**src/rtl/adder32_rr_sched_if.sv**
```systemverilog
// rtl/adder32_rr_sched_if.sv - request/operand/result bundle for the shared-adder scheduler (ADDER32_SCHED_OVF_EN adds carry/overflow)
interface adder32_rr_sched_if #(
    parameter int N_REQ = 4
);
    localparam int IDW = $clog2(N_REQ);

    logic [N_REQ-1:0]    i_req;
    logic [32*N_REQ-1:0] i_a;
    logic [32*N_REQ-1:0] i_b;
    logic [N_REQ-1:0]    o_gnt;
    logic                o_valid;
    logic [31:0]         o_sum;
    logic [IDW-1:0]      o_id;
    logic                i_ready;
`ifdef ADDER32_SCHED_OVF_EN
    logic                o_cout;
    logic                o_ovf;

    modport slave (
        input  i_req, i_a, i_b, i_ready,
        output o_gnt, o_valid, o_sum, o_id, o_cout, o_ovf
    );
    modport master (
        output i_req, i_a, i_b, i_ready,
        input  o_gnt, o_valid, o_sum, o_id, o_cout, o_ovf
    );
`else
    modport slave (
        input  i_req, i_a, i_b, i_ready,
        output o_gnt, o_valid, o_sum, o_id
    );
    modport master (
        output i_req, i_a, i_b, i_ready,
        input  o_gnt, o_valid, o_sum, o_id
    );
`endif
endinterface

```
**src/rtl/adder32_rr_sched.sv**
```systemverilog
// rtl/adder32_rr_sched.sv - round-robin scheduler sharing one adder32 among N_REQ requesters (ADDER32_SCHED_OVF_EN adds o_cout/o_ovf)
module adder32 (
    input  logic [31:0] a_i,
    input  logic [31:0] b_i,
    input  logic        cin_i,
`ifdef ADDER32_SCHED_OVF_EN
    output logic        cout_o,
`endif
    output logic [31:0] sum_o
);
    logic [32:0] full_w;

    assign full_w = {1'b0, a_i} + {1'b0, b_i} + {32'b0, cin_i};
    assign sum_o  = full_w[31:0];
`ifdef ADDER32_SCHED_OVF_EN
    assign cout_o = full_w[32];
`endif
endmodule

module adder32_rr_sched #(
    parameter int N_REQ = 4
) (
    input  logic                i_clk,
    input  logic                i_rst_n,
    adder32_rr_sched_if.slave   bus
);
    localparam int IDW = $clog2(N_REQ);

    typedef enum logic {
        S_EMPTY = 1'b0,
        S_FULL  = 1'b1
    } state_t;

    state_t         state_q, state_d;
    logic [IDW-1:0] ptr_q, ptr_d;
    logic [31:0]    sum_q, sum_d;
    logic [IDW-1:0] id_q, id_d;
`ifdef ADDER32_SCHED_OVF_EN
    logic           cout_q, cout_d;
    logic           ovf_q, ovf_d;
    logic           add_cout;
`endif

    logic           found;
    logic [IDW-1:0] gnt_idx;
    logic [IDW:0]   cand_w;
    logic [IDW-1:0] ptr_next;
    logic           can_issue;
    logic           issue;
    logic [31:0]    op_a;
    logic [31:0]    op_b;
    logic [31:0]    add_sum;

    // Scan upward from the pointer with wrap; first live request wins.
    always_comb begin
        found   = 1'b0;
        gnt_idx = '0;
        cand_w  = '0;
        for (int i = 0; i < N_REQ; i++) begin
            cand_w = {1'b0, ptr_q} + (IDW+1)'(i);
            if (cand_w >= (IDW+1)'(N_REQ)) begin
                cand_w = cand_w - (IDW+1)'(N_REQ);
            end
            if (!found && bus.i_req[cand_w[IDW-1:0]]) begin
                found   = 1'b1;
                gnt_idx = cand_w[IDW-1:0];
            end
        end
    end

    assign ptr_next  = (gnt_idx == IDW'(N_REQ - 1)) ? '0 : gnt_idx + IDW'(1);
    assign can_issue = (state_q == S_EMPTY) || bus.i_ready;
    // Gating with reset keeps the grant low while reset is asserted.
    assign issue     = can_issue && found && i_rst_n;
    assign bus.o_gnt = issue ? (N_REQ'(1) << gnt_idx) : '0;

    assign op_a = bus.i_a[{gnt_idx, 5'b0} +: 32];
    assign op_b = bus.i_b[{gnt_idx, 5'b0} +: 32];

    adder32 u_adder (
        .a_i    (op_a),
        .b_i    (op_b),
        .cin_i  (1'b0),
`ifdef ADDER32_SCHED_OVF_EN
        .cout_o (add_cout),
`endif
        .sum_o  (add_sum)
    );

    always_comb begin
        state_d = state_q;
        ptr_d   = ptr_q;
        sum_d   = sum_q;
        id_d    = id_q;
`ifdef ADDER32_SCHED_OVF_EN
        cout_d  = cout_q;
        ovf_d   = ovf_q;
`endif
        case (state_q)
            S_EMPTY: begin
                if (issue) begin
                    state_d = S_FULL;
                end
            end
            S_FULL: begin
                if (bus.i_ready && !issue) begin
                    state_d = S_EMPTY;
                end
            end
            default: begin
                state_d = S_EMPTY;
            end
        endcase
        // Drain and reload may coincide; the new result replaces the old one without a bubble.
        if (issue) begin
            sum_d = add_sum;
            id_d  = gnt_idx;
            ptr_d = ptr_next;
`ifdef ADDER32_SCHED_OVF_EN
            cout_d = add_cout;
            ovf_d  = (op_a[31] == op_b[31]) && (add_sum[31] != op_a[31]);
`endif
        end
    end

    always_ff @(posedge i_clk or negedge i_rst_n) begin
        if (!i_rst_n) begin
            state_q <= S_EMPTY;
            ptr_q   <= '0;
            sum_q   <= '0;
            id_q    <= '0;
`ifdef ADDER32_SCHED_OVF_EN
            cout_q  <= 1'b0;
            ovf_q   <= 1'b0;
`endif
        end else begin
            state_q <= state_d;
            ptr_q   <= ptr_d;
            sum_q   <= sum_d;
            id_q    <= id_d;
`ifdef ADDER32_SCHED_OVF_EN
            cout_q  <= cout_d;
            ovf_q   <= ovf_d;
`endif
        end
    end

    assign bus.o_valid = (state_q == S_FULL);
    assign bus.o_sum   = sum_q;
    assign bus.o_id    = id_q;
`ifdef ADDER32_SCHED_OVF_EN
    assign bus.o_cout  = cout_q;
    assign bus.o_ovf   = ovf_q;
`endif
endmodule

```
**src/flat_wrapper.sv**
```systemverilog
// flat-port wrapper written by rule: the top's interface ports become plain ports
module adder32_rr_sched_flat 
#(
    parameter int N_REQ = 4
)
  (i_clk, i_rst_n, bus_i_req, bus_i_a, bus_i_b, bus_i_ready, bus_o_gnt, bus_o_valid, bus_o_sum, bus_o_id);
  adder32_rr_sched_if #(.N_REQ(N_REQ)) bus_i ();
  input  logic i_clk;
  input  logic i_rst_n;
  input wire logic [$bits(bus_i.i_req)-1:0] bus_i_req;
  input wire logic [$bits(bus_i.i_a)-1:0] bus_i_a;
  input wire logic [$bits(bus_i.i_b)-1:0] bus_i_b;
  input wire logic [$bits(bus_i.i_ready)-1:0] bus_i_ready;
  output wire logic [$bits(bus_i.o_gnt)-1:0] bus_o_gnt;
  output wire logic [$bits(bus_i.o_valid)-1:0] bus_o_valid;
  output wire logic [$bits(bus_i.o_sum)-1:0] bus_o_sum;
  output wire logic [$bits(bus_i.o_id)-1:0] bus_o_id;
  assign bus_i.i_req = bus_i_req;
  assign bus_i.i_a = bus_i_a;
  assign bus_i.i_b = bus_i_b;
  assign bus_i.i_ready = bus_i_ready;
  assign bus_o_gnt = bus_i.o_gnt;
  assign bus_o_valid = bus_i.o_valid;
  assign bus_o_sum = bus_i.o_sum;
  assign bus_o_id = bus_i.o_id;
  adder32_rr_sched #(.N_REQ(N_REQ)) u_core (.i_clk(i_clk), .i_rst_n(i_rst_n), .bus(bus_i));
endmodule
```
**config.mk**
```make
export PLATFORM = ihp-sg13g2
export DESIGN_NAME = adder32_rr_sched_flat
export DESIGN_NICKNAME = d
export VERILOG_FILES = /design/src/rtl/adder32_rr_sched_if.sv /design/src/rtl/adder32_rr_sched.sv /design/src/flat_wrapper.sv
export SDC_FILE = /design/constraint.sdc
export NUM_CORES = 1
export LEC_CHECK = 0
export ABC_AREA = 1
export BUFFER_PORTS_ARGS = -buffer_cell sg13g2_buf_2
export CORE_UTILIZATION = 48
export CTS_CLUSTER_SIZE = 4
export DETAILED_ROUTE_END_ITERATION = 7
export GPL_ROUTABILITY_DRIVEN = 1
export PLACE_DENSITY_LB_ADDON = 0.12
export SLEW_MARGIN = 20
export SYNTH_ARGS = -nofsm -noshare
export SYNTH_HDL_FRONTEND = slang
export SYNTH_SLANG_ARGS = --single-unit
```
**constraint.sdc**
```tcl
create_clock -name i_clk -period 4.5 [get_ports i_clk]
set_input_delay 0.9 -clock i_clk [delete_from_list [all_inputs] [get_ports i_clk]]
set_output_delay 0.9 -clock i_clk [all_outputs]
set_load 0.02 [all_outputs]
```
* Word level (Yosys, flattened, before mapping) *
Index checks and enable logic that the tools add are counted.

word-level totals
  flip-flop bits (word level) = 37
  bits in latches = 0
  memory bits (writable) = 0
  memory bits (read-only) = 0
  bits of input ports = 263
  output and inout bits = 39
  word-level logic and storage cells = 62
  memories kept = 0

operators by class
  add/subtract/negate cells = 9
  multiply operators = 0
  divide/modulo/power cells = 0
  $lt $le $gt $ge = 8
  equality and inequality tests = 1
  shift operators = 3
  mux-type cells = 25
  bitwise logic cells = 1
  reductions and logical operators = 11

operators with widths
  operator                                                    number
  variable part select 128 x 8 -> 32 bit                      2
  adder 32 bit                                                1
  two-way mux 2 bit                                           9
  less-than comparator 2 x 3 -> 1 bit, second input constant  4
  two-way mux 1 bit                                           10
  >= comparator 3 bit, second input constant                  3
  binary-select mux 1 bit (select 2 bit)                      4
  subtractor 2 x 1 -> 2 bit, second input constant            4
  adder 2 x 2 -> 3 bit, second input constant                 2
  logical AND 1 bit                                           6
  logical NOT 1 bit                                           4
  two-way mux 4 bit                                           1
  << shifter 1 x 2 -> 4 bit, first input constant             1
  adder 2 x 1 -> 3 bit, second input constant                 1
  >= comparator 2 x 3 -> 1 bit, second input constant         1
  adder 2 x 1 -> 2 bit, second input constant                 1
  equality test 2 bit, second input constant                  1
  case mux 1 bit (2 select lines)                             1
  logical OR 1 bit                                            1
  NOT 1 bit                                                   1

* Longest topological paths before layout *
Gate-level depths: netlist of the first run.

  word-level depth = 20
  depth in mapped cells = 48
  depth with buffers taken out = 47

* Hierarchy *
From an unflattened synthesis of the first run, not the netlist that was laid out.

second synthesis, totals
  cells, all modules = 1057
  area, all modules = 11583.1 sq um

modules (own cells, without submodules)
  module            times used  cells an instance  area each (sq um)
  adder32_rr_sched  1           777                9124.6
  adder32           1           280                2458.5

* Least setup slack after synthesis of the first run *
Ideal clock, no wire load.

  path type = input port to flip-flop
  from = input bus_i_req[1]
  to = register u_core.sum_q[30], in the netlist u_core.bus.o_sum[30]
  data arrival time = 3.346 ns
  setup slack = 1.034 ns
  stages = 47
  buffers on the path = 2
  path through = inv_1 nor2_1 nor2_1 nor2_1 nor2_2 nand3_1 nor2b_2 buf_8 nor2_2 buf_8 nand2_1 nand2_1 nor2_2 nor2_2 a21oi_2 nand2_2 nand3_1 nand2_2 [... 11 more ...] nand2_2 nand2_2 nand2_2 nand2_2 nand2_2 nand2_2 nand2_2 nand2_2 nand2_2 nand2_2 nand2_2 nand2_2 nand2_2 nand2_2 nand2_1 nand2_1 nand3_1 nand2_1

on the way
  cells in the longest elaborated chain, start to end = 14
  elaborated cells between the ends (all ways) = 27
  classes of those cells = add/sub (1); shift (2); mux (16); reduce/logical (8)

ends and longest elaborated chain
  what                                                            RTL line                                        text
  start, declared                                                 flat_wrapper.sv:10                              input wire logic [$bits(bus_i.i_req)-1:0] bus_i_req;
  binary-select mux 1 bit (select 2 bit)                          adder32_rr_sched.sv:64                          if (!found && bus.i_req[cand_w[IDW-1:0]]) begin
  two-way mux 1 bit (not written as such)                         adder32_rr_sched.sv:64
  two-way mux 1 bit                                               adder32_rr_sched.sv:64
  logical NOT 1 bit                                               adder32_rr_sched.sv:64
  logical AND 1 bit                                               adder32_rr_sched.sv:64
  two-way mux 1 bit                                               adder32_rr_sched.sv:64
  logical NOT 1 bit                                               adder32_rr_sched.sv:64
  logical AND 1 bit                                               adder32_rr_sched.sv:64
  two-way mux 1 bit                                               adder32_rr_sched.sv:64
  logical NOT 1 bit                                               adder32_rr_sched.sv:64
  logical AND 1 bit                                               adder32_rr_sched.sv:64
  two-way mux 2 bit / two-way mux 1 bit (equally long branches)   adder32_rr_sched.sv:64
  variable part select 128 x 8 -> 32 bit (tied with other cells)  adder32_rr_sched.sv:77                          assign op_a = bus.i_a[{gnt_idx, 5'b0} +: 32];
  adder 32 bit / logical AND 1 bit (equally long branches)        adder32_rr_sched.sv:13, adder32_rr_sched.sv:74
  end signal, assigned                                            adder32_rr_sched.sv:139                         sum_q <= sum_d;
  end, declared                                                   adder32_rr_sched.sv:36                          logic [31:0] sum_q, sum_d;

Several ways; a longest one is shown, not always the timed one. The select of a mux whose other input is x is not followed.
A chain may end at the register's enable or synchronous reset.

* Final worst setup path of the first run *
  from = input bus_i_req[1]
  to = register u_core.sum_q[31], in the netlist u_core.bus.o_sum[31]

The elaborated chain is that of the path after synthesis.

==> results of run 1 <==
## worst min-delay path: stages (launching register included)
cell and delay, ns:
sg13g2_dfrbpq_1 0.18, sg13g2_nand2_1 0.04, sg13g2_nand2_1 0.04
## cells in the final DEF (no fill, tap or decap)
master,netlist,routed
sg13g2_a21o_1,3,3
sg13g2_a21oi_1,33,33
sg13g2_a21oi_2,1,1
sg13g2_a221oi_1,8,8
sg13g2_a22oi_1,96,96
sg13g2_and2_1,26,26
sg13g2_buf_1,16,52
sg13g2_buf_2,11,302
sg13g2_buf_4,3,9
sg13g2_dfrbpq_1,37,37
sg13g2_inv_1,37,40
sg13g2_inv_2,1,1
sg13g2_inv_4,1,1
sg13g2_nand2_1,172,172
sg13g2_nand2_2,52,52
sg13g2_nand2b_1,41,41
sg13g2_nand3_1,37,37
sg13g2_nand4_1,1,1
sg13g2_nor2_1,78,78
sg13g2_nor2_2,10,10
sg13g2_nor2b_1,8,8
sg13g2_nor2b_2,1,1
sg13g2_nor3_1,2,2
sg13g2_o21ai_1,12,12
sg13g2_xnor2_1,9,9
sg13g2_xor2_1,22,22
## flip-flops by register name, summed over array words and instances (netlist names)
name,flops
u_core.bus.o_valid,1
u_core.bus.o_id,2
u_core.ptr_q,2
u_core.bus.o_sum,32
## cells in the mapped netlist
cell,n
sg13g2_nor3_1,2
sg13g2_and2_1,26
sg13g2_nand3_1,37
sg13g2_o21ai_1,12
sg13g2_buf_1,16
sg13g2_a21oi_2,1
sg13g2_a22oi_1,96
sg13g2_nor2_1,78
sg13g2_nor2_2,10
sg13g2_nand2_2,52
sg13g2_nor2b_2,1
sg13g2_dfrbpq_1,37
sg13g2_xnor2_1,9
sg13g2_inv_2,1
sg13g2_inv_1,37
sg13g2_buf_8,7
sg13g2_a221oi_1,8
sg13g2_xor2_1,22
sg13g2_nand2_1,172
sg13g2_nand2b_1,41
sg13g2_a21o_1,3
sg13g2_inv_4,1
sg13g2_a21oi_1,33
sg13g2_buf_4,3
sg13g2_nor2b_1,8
sg13g2_buf_2,11
sg13g2_nand4_1,1
## stage by stage
step,util (%),cell area (sq um)
after CTS,67.8,10900
after global placement,66.9,10800
after floorplan,-,8080
after detailed placement,66.9,10800
after global routing,67.8,10900
final,67.8,10900
## cells by family after synthesis
logic type | after synthesis | share of synthesized area, %
DFF | 37 | 22.5
AOI/OAI and AO/OA | 153 | 20.0
buffers and inverters | 76 | 7.98
and+or+nand+nor | 428 | 43.9
xor gates and xnor gates | 31 | 5.57
## routing by layer
layer / wire length (microns) / share of wire [%] / track usage [%] / vias to the layer above
Metal1: - / - / - / 3112
Metal3: 10900 / 48 / 18.9 / 61
Metal5: 7 / 0.031 / 0 / -
Metal4: 313 / 1.4 / 0 / 3
Metal2: 11500 / 51 / 24.5 / 2417
## how the worst min path moves through the flow
stage / to / depth (start not counted) / slack (ns) / startpoint
4_1_cts: u_core.bus.o_sum[31] / 2 / 0.31 / u_core.bus.o_sum[31]
3_5_place_dp: u_core.bus.o_sum[31] / 2 / 0.29 / u_core.bus.o_sum[31]
5_1_grt: u_core.bus.o_valid / 2 / 0.31 / u_core.bus.o_valid
2_1_floorplan: u_core.bus.o_sum[30] / 2 / 0.33 / u_core.bus.o_sum[30]
6_report: u_core.bus.o_sum[31] / 2 / 0.30 / u_core.bus.o_sum[31]
3_3_place_gp: u_core.bus.o_sum[31] / 2 / 0.29 / u_core.bus.o_sum[31]
## final cells by class
type / instances / share of cell area (%)
clock inverters: 3 / 0.150
multi-input cells: 612 / 51.5
clock buffers: 9 / 1.20
flip-flops and latches: 37 / 16.6
inverters: 39 / 2.01
repair buffers: 354 / 28.6
==> flow_results.org, run 1 <==
** Status
- Outcome :: finished, final reports clean

** Timing
- Number of setup violations in the final report :: 0
- Post-route clock skew :: 0.00173 ns
- Static timing analysis puts the maximum clock frequency at roughly 250 MHz.
- Hold_ws :: 0.300 ns
- Unrepaired setup endpoints after global routing :: no
- Total negative slack for setup checks :: 0 ns
- The number of max-fanout violations in the final report came to 0.
- The worst pin sits at a relative slew slack of 87.1%.
- The count of final max-slew check failures was 0.
- The clock period could shrink to slightly below 4 ns.
- In the finished design, the share of the clock period the worst path needs comes to 87.8%.
- Post-layout worst setup margin :: 0.547 ns
- Worst slew pin tran :: 0.324 ns
- Final-report hold violation count :: 0

** Die
- CORE AREA :: 16,100 sq um
- Once the floorplan was initialized, standard cells occupied 50.1% of the core.
- # Taps :: 0
- Area enclosed by the die boundary :: about 27,000 sq um
- between 300 and 400 I/O pins were placed.
- After floorplanning, the core was divided into 33 placement rows.
- Die H :: about 160 microns
- From left edge to right edge, the die measures 165 microns.

** Final layout
- Final std cells w/o fill :: 1,054
- FF+latch area :: 1810 sq um
- From synthesis to final layout, the design area changed by 35.2%.
- For this run, the post-layout net count is 1,316.
- Ant diodes :: 0
- Area of combinational cells with multiple inputs :: 5620 sq um
- Number of fill cells :: 965
- Fraction of layout cells with a size suffix above 1 :: 35.8%

** Worst setup path
- The critical path starts at bus_i_req[1].
- STA classifies the critical path startpoint as a primary input.
- CP bufs+invs :: 8
- CP Capture Point :: u_core.bus.o_sum[31]
- Grouping stages by cell kind, the critical path spends the most delay in simple AND/OR/NAND/NOR gates.
- Most frequent cell on the critical path :: sg13g2_nand2_2
- Count of cell instances traversed by the critical path :: 40
- In this run the critical register-to-register path is launched from u_core.ptr_q[0].
- Depth of the worst register-to-register path :: 40
- Of all nets on the critical path, the largest fanout is 8.
- Endpoint of the worst register-to-register path :: u_core.bus.o_sum[31]
- STA classifies the critical path endpoint as a flop.
- For flop-to-flop paths, the worst setup slack is 0.83 ns.
- Required time of the critical path :: 4.59 ns
- Data on the critical path arrives at its endpoint at 4.05 ns.
- The setup path with the least slack is of type primary input to flop.
- Among all stages on the critical path, the largest delay is contributed by sg13g2_nand3_1.
- Biggest cell delay along the critical path :: between 0.2 and 0.3 ns

** Detailed routing
- Wires add up to roughly 23 mm.
- For this run, the detailed router's first-pass iteration total came to 4.
- In this run, the number of DRC markers left after iteration 0 of detailed routing was approximately 180.
- Post-DRT Antenna Nets :: 0
- Routed vias :: 5,593
- In the routed design, unresolved DRC markers number 0.
- Via-per-instance ratio :: 5.31
- After detailed routing, the average wire length per cell comes to 21.5 microns.

** Clocking
- Buffers inserted during clock tree synthesis total 9.
- CTS built an H-tree with a depth of 3.
- Clock transition at the registers of the reported paths :: 0.04 ns
- Post-CTS repair changed the size of 0 cells.
- At the later pin of the worst-skew pair, clock insertion delay measures 0.21 ns.
- Buffer cell driving the clock tree root :: sg13g2_buf_4
- The number of setup buffers added after CTS is 0.
- Cts-stage hold buffer count :: 0
- The clock net in this run drives a total of 37 sinks.
- TritonCTS built the clock tree.
- Buffers from clock root to sink, at most :: 2

** Placement
- Routability-driven placement finished with a final weighted congestion of 0.602.
- Before CTS, the worst setup slack after placement is 0.365 ns.
- Number of placed instances, taps included :: 1,042
- Detailed placement finished with a half-perimeter wire length of 20.2 mm.
- Port buffering added roughly 300 buffers.

** GRT
- The initial antenna violation count was 0.
- Grt total ovfl :: 0
- The number of global-route vias before repair was 5,820.
- Total Routing Usage GR :: approximately 11%
- Entering global routing, the biggest net connects 9 pins.
- Global-route wire length before repair :: about 34 mm

** Yosys
- Synthesis instantiated 27 different standard cells from the library.
- Synthesized flop and latch total :: 37
- Net count after synthesis :: 988
- Synthesized area :: 8080 sq um
- Each instance of the synthesized netlist takes up on average about 11 sq um.
- Yosys Warn Count :: 1
- Proportion of netlist area held by the largest area contributor :: 22.5%
- Syn Inst Count :: 725
- Most area-consuming cells after synthesis :: sg13g2_dfrbpq_1 (22%), sg13g2_nand2_1 (15%), sg13g2_a22oi_1 (13%), sg13g2_nand2_2 (7.0%), sg13g2_nor2_1 (7.0%)
- For this run, the register share of the synthesized area comes to between 20% and 30%.
- Area leader, netlist :: sg13g2_dfrbpq_1

** Worst hold path
- Hold Path Class :: flop to flop

** Job
- Number of max-cap violations :: 0
Power of run 1 is not shown: default switching activity piles up to over one toggle a cycle in this logic, so the estimate is an artifact.
==> run 2: changes to the inputs <==
--- a/config.mk
+++ b/config.mk
@@ -5,7 +5,6 @@
 export SDC_FILE = /design/constraint.sdc
 export NUM_CORES = 1
 export LEC_CHECK = 0
-export ABC_AREA = 1
 export BUFFER_PORTS_ARGS = -buffer_cell sg13g2_buf_2
 export CORE_UTILIZATION = 48
 export CTS_CLUSTER_SIZE = 4
==> run 2 against run 1 <==
Flip-flop and latch count is the same. Non-clock buffer count shrank 13. Design area increased by 1.9%. Count of clock-buffer cells in the layout is the same. Area after synthesis rose by 3.2%. Critical path depth shrank 22. Synthesized cell count fell by 31%. Die area increased by 2.5%. Register-to-register slack gained 0.46 ns. Utilization decreased by 1.7 points. First-iteration DRC count increased by 95%. Wire length up 9.6%. Critical path type unchanged. Critical endpoint unchanged. Largest cell class unchanged.
==> flow_results.org, run 2 <==
** Placement
- DPL Wire Length :: 22.2 mm
- Number of port buffers :: 301
- Timing analysis after detailed placement gives a worst setup slack of 0.565 ns.
- Routability-driven placement finished with a final weighted congestion of approximately 0.63.

** Power and ir drop
- Summed over all cells, the static leakage comes to 433 nW.
- Total power per unit cell area :: roughly 250 nW/um^2
- Worst-case vdd ir drop :: 0.00337 V

** Detailed routing
- The first detailed-routing pass took 5 iterations.
- In the final routing, the length of wire on Metal2 measures 13.5 mm.
- Drt drc :: 0
- Once detail routing completed, the nets flagged for antenna violations numbered 0.
- Routed vias :: 4,925
- The first routing iteration left 359 violations.
- Metal4 wire length :: roughly 610 microns
- Total length of routed wires :: 24.8 mm
- Wire length on Metal3 :: 10.7 mm
- Avg WL per Cell :: 30.2 microns
- In the routed layout, each cell is associated on average with a via count of 5.98.

** Clocking
- In this run the deepest clock path goes through 2 buffers.
- Buffer cell driving the clock tree root :: sg13g2_buf_4
- Clock transition at the registers of the reported paths :: around 0.04 ns
- In this run the post-CTS setup repair buffer count came out at 0.
- Source-to-sink clock delay at the later pin of the worst-skew pair :: 0.22 ns
- CTS built an H-tree with a depth of 3.
- Clock tree from TritonCTS :: done
- In this run, post-CTS hold repair placed 0 buffers.
- For this design, the sink count on the clock tree is 37.
- Post-cts resize count :: 0
- In this run, CTS created clock tree buffers numbering 9.

** Final layout
- Leaving out fill and tap cells, the most frequent cell in the layout is sg13g2_buf_2.
- In the final design database the tool counted 1,085 nets.
- The repair_antennas step left the layout with diodes totalling 0.
- Across the whole layout, storage elements account for 1810 sq um.
- The top cell types in the final layout, fill and taps aside, are sg13g2_buf_2 (306), sg13g2_nand2_1 (65), sg13g2_mux4_1 (64), sg13g2_o21ai_1 (57), sg13g2_xnor2_1 (50).
- Fraction of layout cells with a size suffix above 1 :: about 40%
- Flip-flop count of the largest register after layout :: 32
- Summing all multi-input logic gate instances after layout gives 6070 sq um.
- Area grow syn2layout :: 33.5%
- Number of fill cells :: 865

** Yosys
- Synthesized area :: 8330 sq um
- Syn avg cell area :: 16.6 sq um
- Yosys Warn Count :: 1
- Synthesis produced a netlist whose cell count is 501.
- The share of the Yosys chip area taken by registers is 21.8%.
- Net count after synthesis :: 764
- Most area-consuming cells after synthesis :: sg13g2_mux4_1 (29%), sg13g2_dfrbpq_1 (22%), sg13g2_xnor2_1 (8.7%), sg13g2_o21ai_1 (6.2%), sg13g2_nand2_1 (5.7%)
- Dominant cell by count in the synthesized netlist :: sg13g2_nand2_1
- Commonest cells in the synthesized netlist :: sg13g2_nand2_1 (65), sg13g2_mux4_1 (64), sg13g2_o21ai_1 (57)
- Proportion of netlist area held by the largest area contributor :: 29.3%
- Synthesis inferred 37 register bits.
- Area leader, netlist :: sg13g2_mux4_1
- In the synthesized netlist the dominant register cell turns out to be sg13g2_dfrbpq_1.
- Number of distinct library cells after synthesis :: 33

** Worst setup path
- Worst-path cell chain :: buf_2 > nand2b_1 > a22oi_1 > a21oi_2 > buf_1 > buf_2 > mux4_1 > xnor2_1 > nor3_1 > a221oi_1 > o21ai_1 > a221oi_1 > o21ai_1 > o21ai_1 > a22oi_1 > or3_1 > mux2_1 > nand3_1
- Along the worst path, the maximum fanout reaches 8.
- On the critical path, the stage with the largest delay is an instance of sg13g2_a221oi_1.
- For the worst setup path, the data required time is 4.60 ns.
- Biggest cell delay along the critical path :: slightly above 0.3 ns
- STA classifies the critical path startpoint as a primary input.
- Crit path arrival time :: 3.79 ns
- In this design, the largest share of critical-path delay is due to compound AO/OA/AOI/OAI gates.
- Crit end category :: flop
- Most frequent cell on the critical path :: sg13g2_o21ai_1
- The setup path with the least slack is of type primary input to flop.
- CP bufs+invs :: 3

** Timing
- Shortest period the worst path allows :: between 3 and 4 ns
- On the final layout, the worst clock skew is 0.00556 ns.
- For the pin with the worst max-slew slack, the measured transition is 0.302 ns.
- Based on the critical path, the design can be clocked at up to 271 MHz.
- The final critical path takes up 81.9% of the cycle.
- Post-layout worst setup margin :: 0.813 ns
- Setup violations remaining at the end of the flow were counted as 0.
- The number of max-fanout violations in the final report came to 0.
- Max_slew headroom :: approximately 90%
- Setup repair after global routing left no endpoint under its margin.
- Adding up every negative setup slack in the final design gives 0 ns.
- The count of final max-slew check failures was 0.
- The number of failing hold endpoints at the final stage was 0.

** GRT
- Via count of the first global-routing pass :: 5,067
- Antenna violations before repair :: 0
- Across every metal layer, demand over resource in global routing totals between 10% and 20%.
- The first global-routing pass estimated between 30 and 40 mm of wire.
- Entering global routing, the biggest net connects 9 pins.
- Summed over all layers, the global routing overflow is 0.

** Die
- The die covers 27,800 sq um.
- Die H :: ~170 microns
- Once the floorplan was initialized, standard cells occupied 49.5% of the core.
- CORE AREA :: 16,800 sq um
- Number of rows created at floorplan :: 34
- The flow inserted 0 tap cells.
- In this run the count of I/O pins placed on the die edge is 302.
- The floorplan step set the die width to 167 microns.

** Worst hold path
- The tightest min-delay check is of the flop to flop type.

** Job
- Number of max-cap violations :: 0

** Status
- Outcome :: finished, final reports clean
-- run 2: changes by cell type in the layout (fill, tap and decap cells not counted), moves of 15 or more --
| cell | delta |
|---|---|
| sg13g2_a21oi_1 | -16 |
| sg13g2_and2_1 | -15 |
| sg13g2_nand2_2 | -52 |
| sg13g2_buf_1 | -17 |
| sg13g2_nand2b_1 | -35 |
| sg13g2_mux4_1 | +64 |
| sg13g2_nand2_1 | -107 |
| sg13g2_xnor2_1 | +41 |
| sg13g2_nand3_1 | -24 |
| sg13g2_o21ai_1 | +45 |
| sg13g2_a22oi_1 | -89 |
| sg13g2_nor2_1 | -35 |
| sg13g2_inv_1 | -26 |
-- run 2: power by group --
| part | total [W] | switching, W | internal [W] |
|---|---|---|---|
| Sequential | 0.000707 | 0.0000496 | 0.000658 |
| Clock | 0.000152 | 0.0000762 | 0.0000753 |
| Combinational | 0.00191 | 0.000979 | 0.000934 |
| Total | 0.00277 | 0.00111 | 0.00167 |
-- run 2: stage by stage --
| step | area [sq um] | hold slack [ns] | instances | util, % | total power [W] |
|---|---|---|---|---|---|
| after global routing | 11100 | 0.297 | 823 | 66.1 | 0.00297 |
| after floorplan | 8330 | 0.293 | 501 | - | 0.00218 |
| final | 11100 | 0.285 | 823 | 66.1 | 0.00277 |
| after detailed placement | 11000 | 0.276 | 811 | 65.2 | 0.00262 |
| after CTS | 11100 | 0.288 | 823 | 66.1 | 0.00277 |
| after global placement | 11000 | 0.272 | 811 | 65.2 | 0.00257 |
-- run 2: kinds of logic after synthesis --
kind of cell / synth area share [%]
AO/OA/AOI/OAI: 13.1
XOR/XNOR: 10.8
buffers and inverters: 5.34
flip-flops: 21.8
multiplexers: 30.6
AND/OR/NAND/NOR: 18.5
-- run 2: routing by layer --
layer | track usage, % | vias to the layer above | share of wire, %
Metal5 | 0 | - | 0
Metal4 | 0.114 | 0 | 2.5
Metal2 | 30.5 | 2240 | 54
Metal1 | - | 2584 | -
Metal3 | 17.8 | 101 | 43
-- run 2: path summary, 6_finish.rpt --
path	start	slack [ns]	cells after the start	to
setup / recovery	bus_i_req[3]	0.81	18	u_core.bus.o_sum[31]
hold / removal	u_core.bus.o_sum[10]	0.28	2	u_core.bus.o_sum[10]
min in group asynchronous	i_rst_n	0.93	1	u_core.bus.o_sum[16]
max in group asynchronous	i_rst_n	2.78	4	u_core.bus.o_sum[26]
setup reg to reg	u_core.ptr_q[1]	1.29	16	u_core.bus.o_sum[31]
hold reg to reg	u_core.bus.o_sum[10]	0.28	2	u_core.bus.o_sum[10]
-- run 2: cell type report --
class / instances / area share [%]
Clock buffer: 9 / 1.17
Clock inverter: 3 / 0.147
Inverter: 11 / 0.538
Multi-Input combinational cell: 422 / 54.6
Sequential cell: 37 / 16.3
Timing Repair Buffer: 341 / 27.2
-- run 2: tightest hold or removal path, stage by stage (launching register included) --
cell	delay, ns
sg13g2_dfrbpq_1	0.18
sg13g2_nand2_1	0.04
sg13g2_o21ai_1	0.04
Power figures use the tool's default switching activity.
==> run 3: changes to the inputs <==
--- a/config.mk
+++ b/config.mk
@@ -5,6 +5,7 @@
 export SDC_FILE = /design/constraint.sdc
 export NUM_CORES = 1
 export LEC_CHECK = 0
+export ABC_AREA = 1
 export BUFFER_PORTS_ARGS = -buffer_cell sg13g2_buf_2
 export CORE_UTILIZATION = 48
 export CTS_CLUSTER_SIZE = 4
==> constraint.sdc (replaced) <==
create_clock -name i_clk -period 3.9 [get_ports i_clk]
set_input_delay 0.78 -clock i_clk [delete_from_list [all_inputs] [get_ports i_clk]]
set_output_delay 0.78 -clock i_clk [all_outputs]
set_load 0.02 [all_outputs]
==> run 3 against run 2 <==
Setup slack got worse by 0.52 ns. Utilization increased by 3.2 points. First-iteration DRC count decreased by 48%. Via count increased by 16%. Sequential share of layout area about the same. Non-clock buffer count increased by 36. Count of clock-buffer cells in the layout unchanged. Clock skew decreased by 0.0040 ns. Largest cell class unchanged.
==> flow_results.org, run 3 (synthesized netlist as in run 1, its figures left out) <==
** Worst hold path
- In this run the worst hold path is classified as flop to flop.
- In this run the most critical hold path is launched from u_core.bus.o_sum[31].

** Worst setup path
- Biggest cell delay along the critical path :: ~0.13 ns
- Most frequent cell on the critical path :: sg13g2_nand2_2
- Critical path startpoint category :: primary input
- The worst register-to-register path has a setup slack of 0.41 ns.
- In this run the worst setup path terminates at u_core.bus.o_sum[30].
- Critical Path Fanout Max :: 5
- STA classifies the critical path endpoint as a flop.
- For this design, the slowest cell found on the critical path is sg13g2_nand3_1.
- STA puts the critical path data required time at 4.00 ns.
- The worst setup path is of the primary input to flop kind.
- Source of the worst register-to-register timing path :: u_core.ptr_q[0]
- In this run the worst setup path begins at bus_i_req[1].
- For the worst setup path, the data arrival time is 3.71 ns.
- The worst register-to-register path ends at u_core.bus.o_sum[30].
- Measured in cells, the most critical reg-to-reg path has a length of 46.

** GRT
- Summed over all layers, the global routing overflow is 0.
- The first global-routing pass estimated between 30 and 40 mm of wire.
- Antenna violations before repair :: 0
- Entering global routing, the biggest net connects 9 pins.
- Via count of the first global-routing pass :: around 5,900
- Across every metal layer, demand over resource in global routing totals 10.7%.

** Die
- Once the floorplan was initialized, standard cells occupied between 50% and 60% of the core.
- Across the placement rows, the number of tap cells is 0.
- The total area inside the core boundary comes to 16,100 sq um.
- Count of pins on the block boundary :: 302
- The floorplan step set the die height to 165 microns.
- Overall die width :: 165 microns
- Row generation in the floorplan step produced 33 rows.
- The die covers between 20,000 and 30,000 sq um.

** Clocking
- Source-to-sink clock delay at the later pin of the worst-skew pair :: between 0.2 and 0.25 ns
- Max H-tree Level :: 3
- The longest clock path from root to sink contains 2 buffers.
- Cts-stage hold buffer count :: 0
- Clock tree from TritonCTS :: done
- Cts bufs inserted :: 9
- Buffer cell driving the clock tree root :: sg13g2_buf_4
- After clock tree synthesis, the clock-pin slew on the worst setup and hold paths is 0.04 ns.
- TritonCTS Sinks :: 37

** Placement
- Number of port buffers :: 301
- The wire-length estimate of the detail-placed layout is 20.3 mm.
- Final weighted congestion of routability-driven global placement :: 0.595

** Detailed routing
- Once detail routing completed, the nets flagged for antenna violations numbered 0.
- Count of routing violations after the opening detailed-route iteration :: between 150 and 200
- Total length of routed wires :: 23.1 mm
- Detailed routing placed a total of 10.8 mm of wire on Metal3.
- Via-per-instance ratio :: 5.29
- Avg WL per Cell :: around 21 microns
- The routed layout has between 5,000 and 6,000 vias.
- The detailed router put a total of 12.0 mm of wire on Metal2.
- Metal4 wire length :: 210 microns
- Drt drc :: 0
- The first detailed-routing pass took 4 iterations.

** Timing
- Final cycle utilization of the critical path :: 92.5%
- The routed design could run at a clock period as short as 3.61 ns.
- Total negative slack for setup checks :: 0 ns
- Max_slew headroom :: 90.5%
- Hold_ws :: 0.297 ns
- Final count of pins violating max slew :: 0
- The number of max-fanout violations in the final report is 0.
- Post-route clock skew :: 0.00155 ns
- At the pin with the least slew margin, the transition time is 0.238 ns.
- Setup violations remaining at the end of the flow were counted as 0.
- Highest attainable clock frequency :: 277 MHz
- Final-report hold violation count :: 0

** Status
- Outcome :: finished, final reports clean

** Final layout
- Relative to the synthesized area, the layout overhead comes to 38.1%.
- Final core area utilization :: 69.3%
- For this run, the post-layout net count is 1,339.
- The repair_antennas step left the layout with diodes totalling 0.
- Fraction of layout cells with a size suffix above 1 :: 36.4%
- The library cell used most frequently in the layout, excluding fill and tap cells, is sg13g2_buf_2.
- The register with the most flip-flops in the layout has 32 of them.
- The top cell types in the final layout, fill and taps aside, are sg13g2_buf_2 (309), sg13g2_nand2_1 (170), sg13g2_a22oi_1 (96), sg13g2_nor2_1 (76), sg13g2_buf_1 (64).

** Job
- Number of max-cap violations :: 0
[run 3: changes by cell type in the layout (fill, tap and decap cells not counted), sizes merged, moves of 15 or more]
cell / previous run / this run
nor2: 46 / 88
mux4: 64 / 0
xnor2: 50 / 9
o21ai: 57 / 12
nand2b: 6 / 41
buf: 350 / 386
nand3: 13 / 37
nand2: 65 / 224
and2: 11 / 26
a21oi: 19 / 34
a22oi: 7 / 96
inv: 14 / 42
[run 3: cell type report]
| cell class | instances | area [sq um] |
|---|---|---|
| multi-input combinational | 612 | 5630 |
| timing repair buffer | 377 | 3340 |
| fill | 924 | 4950 |
| sequential | 37 | 1810 |
| inverter | 39 | 220 |
| clock buffer | 9 | 131 |
| clock inverter | 3 | 16.3 |
[run 3: how the worst min path moves through the flow]
stage	endpoint	slack [ns]	cells after the start
2_1_floorplan	u_core.bus.o_sum[30]	0.33	2
3_3_place_gp	u_core.bus.o_sum[1]	0.29	2
3_5_place_dp	u_core.bus.o_sum[31]	0.29	2
4_1_cts	u_core.bus.o_sum[31]	0.30	2
5_1_grt	u_core.bus.o_sum[9]	0.32	2
6_report	u_core.bus.o_sum[31]	0.30	2
[run 3: stage by stage]
step | cell area [sq um] | setup WS [ns] | std cells
finish | 11200 | 0.292 | 1077
global route | 11200 | -0.0243 | 1077
CTS | 11000 | 0.259 | 1063
detailed placement | 10800 | 0.0409 | 1051
global placement | 10800 | 0.109 | 1051
floorplan | 8080 | 0.554 | 725
[run 3: critical path, delay by kind of cell]
family	cells	cell delay (ns)
compound gates	2	0.22
simple gates	41	2.35
buf+inv	4	0.31
[run 3: routing by layer]
| metal | part of all wire [%] | GRT usage (%) |
|---|---|---|
| Metal2 | 52 | 24.9 |
| Metal3 | 47 | 18.6 |
| Metal4 | 0.91 | 0 |
| Metal5 | 0.039 | 0 |
[run 3: what timing repair did]
action / CTS / global route
setup buffers: 0 / 14
resized for setup: 0 / 14
hold endpoints to repair: 0 / 0
endpoints found under the setup margin: 0 / 5
Power of run 3 is left out for the same reason.
